`src/rtl/seg7_scan_driver.sv`:
```
// Time-multiplexed N-digit 7-segment driver.
// A shadow register takes loads at any time. The active register that feeds the
// display is refreshed only at frame start, so one frame never mixes two loads.
// Each digit slot opens with a few cycles of all-anodes-off to suppress ghosting.
module seg7_scan_driver #(
  parameter int NUM_DIGITS     = 4,
  parameter int SCAN_DIV       = 1000,
  parameter int BLANK_CYCLES   = 8,
  parameter bit SEG_ACTIVE_LOW = 1'b1,
  parameter bit AN_ACTIVE_LOW  = 1'b1
) (
  input  logic                    clk,
  input  logic                    rst_n,
  input  logic                    en_i,
  input  logic                    load_i,
  input  logic [4*NUM_DIGITS-1:0] bcd_i,
  input  logic [NUM_DIGITS-1:0]   dp_i,
  input  logic                    lzb_i,
  input  logic                    hex_mode_i,
  output logic [6:0]              seg_o,
  output logic                    dp_o,
  output logic [NUM_DIGITS-1:0]   an_o,
  output logic                    frame_o
);

  localparam int PW = $clog2(SCAN_DIV);
  localparam int IW = (NUM_DIGITS > 1) ? $clog2(NUM_DIGITS) : 1;

  localparam logic [PW-1:0] PRESC_LAST = PW'(SCAN_DIV - 1);
  localparam logic [PW-1:0] BLANK_LIM  = PW'(BLANK_CYCLES);
  localparam logic [IW-1:0] IDX_LAST   = IW'(NUM_DIGITS - 1);

  localparam logic [6:0]            SEG_OFF = {7{SEG_ACTIVE_LOW}};
  localparam logic                  DP_OFF  = SEG_ACTIVE_LOW;
  localparam logic [NUM_DIGITS-1:0] AN_OFF  = {NUM_DIGITS{AN_ACTIVE_LOW}};

  logic [PW-1:0]             presc;
  logic [IW-1:0]             idx;
  logic [4*NUM_DIGITS-1:0]   shadow_bcd;
  logic [NUM_DIGITS-1:0]     shadow_dp;
  logic [4*NUM_DIGITS-1:0]   active_bcd;
  logic [NUM_DIGITS-1:0]     active_dp;

  logic                      frame_start;
  logic [4*NUM_DIGITS-1:0]   view_bcd;
  logic [NUM_DIGITS-1:0]     view_dp;
  logic [3:0]                cur_nib;
  logic                      cur_dp;
  logic                      cur_blank;
  logic                      zero_run;
  logic [NUM_DIGITS-1:0]     an_lit;
  logic [6:0]                seg_lit;
  logic [6:0]                seg_next;
  logic                      dp_next;
  logic [NUM_DIGITS-1:0]     an_next;

  // Active-high glyph for one nibble; codes above 9 become a dash unless hex is on.
  function automatic logic [6:0] glyph(input logic [3:0] nib, input logic hex);
    logic [6:0] g;
    case (nib)
      4'h0:    g = 7'h3F;
      4'h1:    g = 7'h06;
      4'h2:    g = 7'h5B;
      4'h3:    g = 7'h4F;
      4'h4:    g = 7'h66;
      4'h5:    g = 7'h6D;
      4'h6:    g = 7'h7D;
      4'h7:    g = 7'h07;
      4'h8:    g = 7'h7F;
      4'h9:    g = 7'h6F;
      4'hA:    g = 7'h77;
      4'hB:    g = 7'h7C;
      4'hC:    g = 7'h39;
      4'hD:    g = 7'h5E;
      4'hE:    g = 7'h79;
      default: g = 7'h71;
    endcase
    if (nib > 4'h9 && !hex) begin
      g = 7'h40;
    end
    return g;
  endfunction

  // A frame starts whenever the scan sits at digit 0, count 0 while enabled;
  // disable forces that position, so the first enabled cycle is a frame start.
  assign frame_start = en_i && (presc == '0) && (idx == '0);

  // Slot prescaler and digit index; both held at zero while scanning is disabled.
  always_ff @(posedge clk or negedge rst_n) begin
    if (!rst_n) begin
      presc <= '0;
      idx   <= '0;
    end else if (!en_i) begin
      presc <= '0;
      idx   <= '0;
    end else if (presc == PRESC_LAST) begin
      presc <= '0;
      idx   <= (idx == IDX_LAST) ? '0 : idx + 1'b1;
    end else begin
      presc <= presc + 1'b1;
    end
  end

  // Shadow register: takes every load strobe, independent of the scan.
  always_ff @(posedge clk or negedge rst_n) begin
    if (!rst_n) begin
      shadow_bcd <= '0;
      shadow_dp  <= '0;
    end else if (load_i) begin
      shadow_bcd <= bcd_i;
      shadow_dp  <= dp_i;
    end
  end

  // Active register: refreshed from the pre-load shadow only at frame start.
  always_ff @(posedge clk or negedge rst_n) begin
    if (!rst_n) begin
      active_bcd <= '0;
      active_dp  <= '0;
    end else if (frame_start) begin
      active_bcd <= shadow_bcd;
      active_dp  <= shadow_dp;
    end
  end

  // Next display value for the current scan position, including leading-zero blanking.
  always_comb begin
    view_bcd  = frame_start ? shadow_bcd : active_bcd;
    view_dp   = frame_start ? shadow_dp  : active_dp;
    cur_nib   = 4'h0;
    cur_dp    = 1'b0;
    cur_blank = 1'b0;
    zero_run  = 1'b1;
    an_lit    = '0;
    for (int k = NUM_DIGITS - 1; k >= 0; k--) begin
      zero_run  = zero_run && (view_bcd[4*k +: 4] == 4'h0);
      an_lit[k] = (idx == IW'(k));
      if (idx == IW'(k)) begin
        cur_nib   = view_bcd[4*k +: 4];
        cur_dp    = view_dp[k];
        cur_blank = lzb_i && zero_run && (k != 0);
      end
    end
    seg_lit = cur_blank ? 7'h00 : glyph(cur_nib, hex_mode_i);
    if (!en_i || (presc < BLANK_LIM)) begin
      seg_next = SEG_OFF;
      dp_next  = DP_OFF;
      an_next  = AN_OFF;
    end else begin
      seg_next = seg_lit ^ SEG_OFF;
      dp_next  = cur_dp ^ DP_OFF;
      an_next  = an_lit ^ AN_OFF;
    end
  end

  // Registered pins; frame_o lines up with the first displayed cycle of a new frame.
  always_ff @(posedge clk or negedge rst_n) begin
    if (!rst_n) begin
      seg_o   <= SEG_OFF;
      dp_o    <= DP_OFF;
      an_o    <= AN_OFF;
      frame_o <= 1'b0;
    end else begin
      seg_o   <= seg_next;
      dp_o    <= dp_next;
      an_o    <= an_next;
      frame_o <= frame_start;
    end
  end

endmodule

```
`config.mk`:
```
export PLATFORM = ihp-sg13g2
export DESIGN_NAME = seg7_scan_driver
export DESIGN_NICKNAME = d
export VERILOG_FILES = /design/src/rtl/seg7_scan_driver.sv
export SDC_FILE = /design/constraint.sdc
export NUM_CORES = 1
export LEC_CHECK = 0
export BUFFER_PORTS_ARGS = -buffer_cell sg13g2_buf_2
export CAP_MARGIN = 20
export CORE_ASPECT_RATIO = 0.9
export CORE_UTILIZATION = 30
export CTS_BUF_LIST = sg13g2_buf_8 sg13g2_buf_16
export DETAILED_ROUTE_END_ITERATION = 6
export MAX_ROUTING_LAYER = Metal4
export PLACE_DENSITY_LB_ADDON = 0.08
export SLEW_MARGIN = 20
export SYNTH_ARGS = -nofsm -noshare
export SYNTH_HDL_FRONTEND = slang
export SYNTH_SLANG_ARGS = --single-unit
export TNS_END_PERCENT = 50
```
`constraint.sdc`:
```
create_clock -name clk -period 2.05 [get_ports clk]
set_input_delay 0.3075 -clock clk [delete_from_list [all_inputs] [get_ports clk]]
set_output_delay 0.3075 -clock clk [all_outputs]
set_load 0.01 [all_outputs]
```
Yosys cells after proc, flatten, opt, wreduce, memory -nomap -nowiden
Memory sizes are Yosys's and may differ from the RTL's.
Index checks and enable logic that the tools add are counted.
- add/subtract/negate cells: 2
- order comparisons: 2
- equal/unequal tests: 5
- muxes and demuxes: 24
- bitwise operators: 3
- reductions and logical operators: 16
- operators with widths (kind ; count):
    $mux W4 ; 6
    $mux W7 ; 3
    $mux W10 ; 2
    $mux W16 ; 1
    $logic_not A4 Y1 ; 3
    $add A10 B1 Y10 const B ; 1
    $eq A10 B10 Y1 const B ; 1
    $logic_not A10 Y1 ; 1
    $lt A10 B4 Y1 const B ; 1
    $mux W1 ; 9
    $logic_and A1 B1 Y1 ; 8
    $not A7 Y7 ; 1
    $mux W2 ; 3
    $eq A2 B2 Y1 const B ; 2
    $gt A4 B4 Y1 const B ; 1
    $not A4 Y4 ; 1
    $add A2 B1 Y2 const B ; 1
    $eq A2 B1 Y1 const B ; 1
    $logic_not A1 Y1 ; 2
    $logic_not A2 Y1 ; 1
    $ne A2 B1 Y1 const B ; 1
    $logic_or A1 B1 Y1 ; 1
    $not A1 Y1 ; 1
- register bits: 65
- bits in read-only memories: 112
- output and inout bits: 13
- logic and storage cells: 63
- memories kept: 1
- memory list (name ; depth ; bits a word ; rd ports ; clocked after memory_dff ; write ports ; RTL line ; RTL):
    (no name shown) ; 16 ; 7 ; 1 ; 0 ; 0 ; 60 ; case (nib)

Logic depth before layout (Yosys ltp)
- depth in word-level cells: 14
- gate-level depth with buffers: 10

Worst setup path after synthesis
OpenSTA, ideal clock, no wires.
- kind: input port to flip-flop
- start point: input port en_i
- end point: register seg_o[3]
- library setup time: 0.138 ns
- arrival time: 1.344 ns
- required time: 1.912 ns
- path slack: 0.567 ns
- stages on the path: 8
- buffers on the path: 1
- path through: nor2b_1 nand4_1 nor2_2 a221oi_1 buf_2 o21ai_1 o21ai_1 a221oi_1
- word-level cells in the longest chain between the ends: 13
- elaborated cells between the ends (all ways): 28
- classes of those cells: order compare: 1; mux: 12; bitwise: 1; reduce/logical: 13; memory: 1
- ends and longest elaborated chain (element ; RTL line ; RTL):
    from (decl) ; 14 ; input logic en_i,
    $logic_and A1 B1 Y1 (2 in series) ; 86 ; assign frame_start = en_i && (presc == '0) && (idx == '0);
    $mux W16 ; n/a ;
    $mux W4 (4 in series) ; 138 ; if (idx == IW'(k)) begin
    $gt A4 B4 Y1 ; 78 ; if (nib > 4'h9 && !hex) begin
    $logic_and A1 B1 Y1 ; 78 ;
    $mux W7 ; 78 ;
    $mux W7 ; 144 ; seg_lit = cur_blank ? 7'h00 : glyph(cur_nib, hex_mode_i);
    $not A7 Y7 (no line) ; n/a ;
    $mux W7 * ; 145 ; if (!en_i || (presc < BLANK_LIM)) begin
    to (signal assigned) ; 164 ; seg_o <= seg_next;
    to (decl) ; 20 ; output logic [6:0] seg_o,
Mark *: on every way between the ends. The rest lies on a longest branch, timed or not.
A chain may end at the register's enable or synchronous reset.

Worst setup path in the final report
- start point: register presc[3]
- end point: register seg_o[6]
- word-level cells in the longest chain between the ends: 14
- elaborated cells between the ends (all ways): 29
- classes of those cells: order compare: 2; mux: 12; bitwise: 1; reduce/logical: 13; memory: 1
- ends and longest elaborated chain (element ; RTL line ; RTL):
    from (decl) ; 37 ; logic [PW-1:0] presc;
    from (signal assigned) ; 100 ; presc <= presc + 1'b1;
    $logic_not A10 Y1 ; 86 ;
    $logic_and A1 B1 Y1 (2 in series) ; 86 ;
    $mux W16 ; n/a ;
    $mux W4 (4 in series) ; 138 ;
    $gt A4 B4 Y1 ; 78 ;
    $logic_and A1 B1 Y1 ; 78 ;
    $mux W7 ; 78 ;
    $mux W7 ; 144 ;
    $not A7 Y7 (no line) ; n/a ;
    $mux W7 * ; 145 ;
Marks and branches as above.

==> results.md <==
- Core Area: 17540 sq um
- Detailed Routing Iterations Pass 1: 4
- CTS buffer count: 17
- Final hold violations: 0
- Max-fanout violation count: 1
- Root Buffer: buf_8
- Initial Utilization: 30.76%
- Initial antenna violation count: 0
- Fill cells: 1114
- Largest net degree at the start of global routing: 17
- Crit path launch type: flip-flop
- XOR/XNOR Fraction of Synth Area: 3.497%
- DRT iter0 DRCs: 77
- VDD IR max: 8.175 mV
- CTS tree: done
- Routed len/inst: 25.61 um
- Vias in the first global route: 2310
- CP required: 2.20 ns
- RSZ-0062 raised after global routing: false
- Mapped Avg Cell Area: 20.36 sq um
- Worst-Skew Late Latency: 0.29 ns
- Area fraction of the dominant cell type after synthesis: 59.01%
- GPL Wtd Cong: 0.5757
- Status: complete, but fails checks
- Hold slack: 0.1862 ns
- Failing checks: max-fanout violations
- Hold buffer count at CTS: 0
- Die area: 28610 sq um
- Via density: 5.720
- Share of layout cells above drive strength 1: 16.76%
- CP arrival: 1.91 ns
- Antenna Nets Post-Route: 0
- Global-route wire length before repair: 14540 um
- Synth top area cells: dfrbpq_1 59%, mux2_1 13%, nor2_1 3.1%, o21ai_1 2.2%, inv_1 2.1%
- Max Cap Violations: 0
- Power per Cell Area: 601.8 nW/um^2
- Worst-Margin Slew: 0.4144 ns
- GRT Util Overall: 6.353%
- Leading area contributor after synthesis: dfrbpq_1
- Hold WC Path Type: in -> reg
- Synth Cell Area: 5396 sq um
- Syn Nets: 291
- Cts repair resizes: 0
- Tmin final: 1.767 ns
- Hpwl dp: 6578 um
- Rows: 33
- Longest Clk Path Bufs: 2
- Remaining DRCs: 0
- Chip height: 162.2 um
- CTS sink count: 65
- Gr ovfl total: 0
- PortBufs: 38
- Most common cell after layout, fill and taps aside: dfrbpq_1
- Multiplexer share of the synthesized area: 14.16%
- Cells after Synth: 265
- Synth-to-Final Area Change: 23.23%
- Final setup fails: 0
- Max Freq: 0.5658 GHz
- Post-CTS setup buffer count: 0
- Reg2Reg Setup Slack: 0.28 ns
- Yosys cell types: 27
- Post-synthesis compound-gate area fraction: 6.588%
- Post-layout nets: 359
- Via count: 1979
- Worst-path clk slew: 0.03 ns
- Warnings, synthesis: 1
- Simple-Gate Fraction of Synth Area: 12.95%
- # Taps: 0
- Die Wd: 176.4 um
- WS Path Type: reg -> reg
- Static leakage: 718.8 nW
- Detailed Route WL: 8862 um
- Largest family of logic cells by synthesized area: multiplexers
- Worst clock skew: 0.005553 ns
- Most frequent cells in the layout: 65 x dfrbpq_1, 40 x mux2_1, 39 x buf_2
- Worst slew margin: 83.47%
- #FFs+latches synth: 65
- Tcrit/Tclk final: 86.21%
- Setup TNS: 0 ns
- Htree depth: 4
- Max-slew violation count: 0
- Diodes inserted: 0
- Crit. End Element: flip-flop
- Final Power: 4.002 mW
- Sequential fraction of the synthesis area: 59.01%
- I/O pins: 39
- Crit path max fanout: 7
-- flip-flops by register name (all words and copies together) (netlist names), 2 cells and up --
signal and count:
seg_o 7, an_o 4, active_bcd 16, shadow_dp 4, shadow_bcd 16, active_dp 4
presc 10, idx 2
-- critical path: stages, from the launching register on --
cell and delay [ns]:
dfrbpq_1 0.23, nor4_2 0.19, nand4_1 0.26, a221oi_1 0.43
nor2_1 0.24, nand2b_1 0.13, a221oi_1 0.15
-- routing by layer --
metal | up-vias | GRT usage, % | share of wire [%] | wire length (um)
Metal3 | 12 | 8.214 | 49 | 4346
Metal4 | 0 | 0 | 0.73 | 65
Metal2 | 856 | 10.27 | 50 | 4450
Metal1 | 1111 | - | - | -
Metal5 | - | - | 0 | 0
-- where the power goes --
group          switching, mW  total [mW]  internal, mW
combinational          0.170       0.368         0.198
clock                  0.467        1.65          1.19
sequential            0.0705        1.98          1.91
total                  0.707        4.00          3.29
-- cells in the mapped netlist (all sizes together) --
| master | count |
|---|---|
| and3 | 1 |
| and2 | 1 |
| o21ai | 13 |
| mux4 | 1 |
| a221oi | 5 |
| nand4 | 3 |
| xnor2 | 7 |
| a22oi | 3 |
| a21oi | 9 |
| xor2 | 6 |
| and4 | 3 |
| a21o | 4 |
| buf | 12 |
| nand2 | 12 |
| nor2b | 5 |
| nor3 | 6 |
| mux2 | 40 |
| dfrbpq | 65 |
| nand2b | 10 |
| or2 | 3 |
| nor4 | 4 |
| nand3 | 7 |
| nor2 | 24 |
| inv | 21 |
-- final timing paths --
path                                          from  cells past startpoint                          to
worst max-delay path            presc[3]$_DFF_PN0_                      6          seg_o[6]$_DFF_PN1_
worst min-delay path                      bcd_i[1]                      3   shadow_bcd[1]$_DFFE_PN0P_
worst max register to register  presc[3]$_DFF_PN0_                      6          seg_o[6]$_DFF_PN1_
worst min register to register  presc[0]$_DFF_PN0_                      1          presc[0]$_DFF_PN0_
max in group asynchronous                    rst_n                      3          presc[8]$_DFF_PN0_
min in group asynchronous                    rst_n                      1  shadow_bcd[13]$_DFFE_PN0P_
-- cell families after synthesis --
group / after synthesis
XOR/XNOR: 13
flip-flops: 65
multiplexers: 41
AND/OR/NAND/NOR: 79
AO/OA/AOI/OAI: 34
buffers and inverters: 33
-- metrics by stage --
step           util [%]  area (sq um)  setup slack [ns]  cells
3_3_place_gp      33.17          5819            0.2533    314
4_1_cts           37.90          6650            0.2526    346
2_1_floorplan         -          5396            0.5675    265
6_report          37.90          6650            0.2827    346
5_1_grt           37.90          6650           0.03022    346
3_5_place_dp      33.17          5819            0.1713    314
-- final cells by class --
| class | count | area (sq um) | area share, % |
|---|---|---|---|
| clock buffers | 17 | 749.3 | 11.27 |
| inverters | 21 | 114.3 | 1.719 |
| multi-input cells | 167 | 2007 | 30.18 |
| flip-flops and latches | 65 | 3184 | 47.89 |
| repair buffers | 61 | 513.5 | 7.722 |
| clock inverters | 15 | 81.65 | 1.228 |
(Power assumes the default switching activity.)
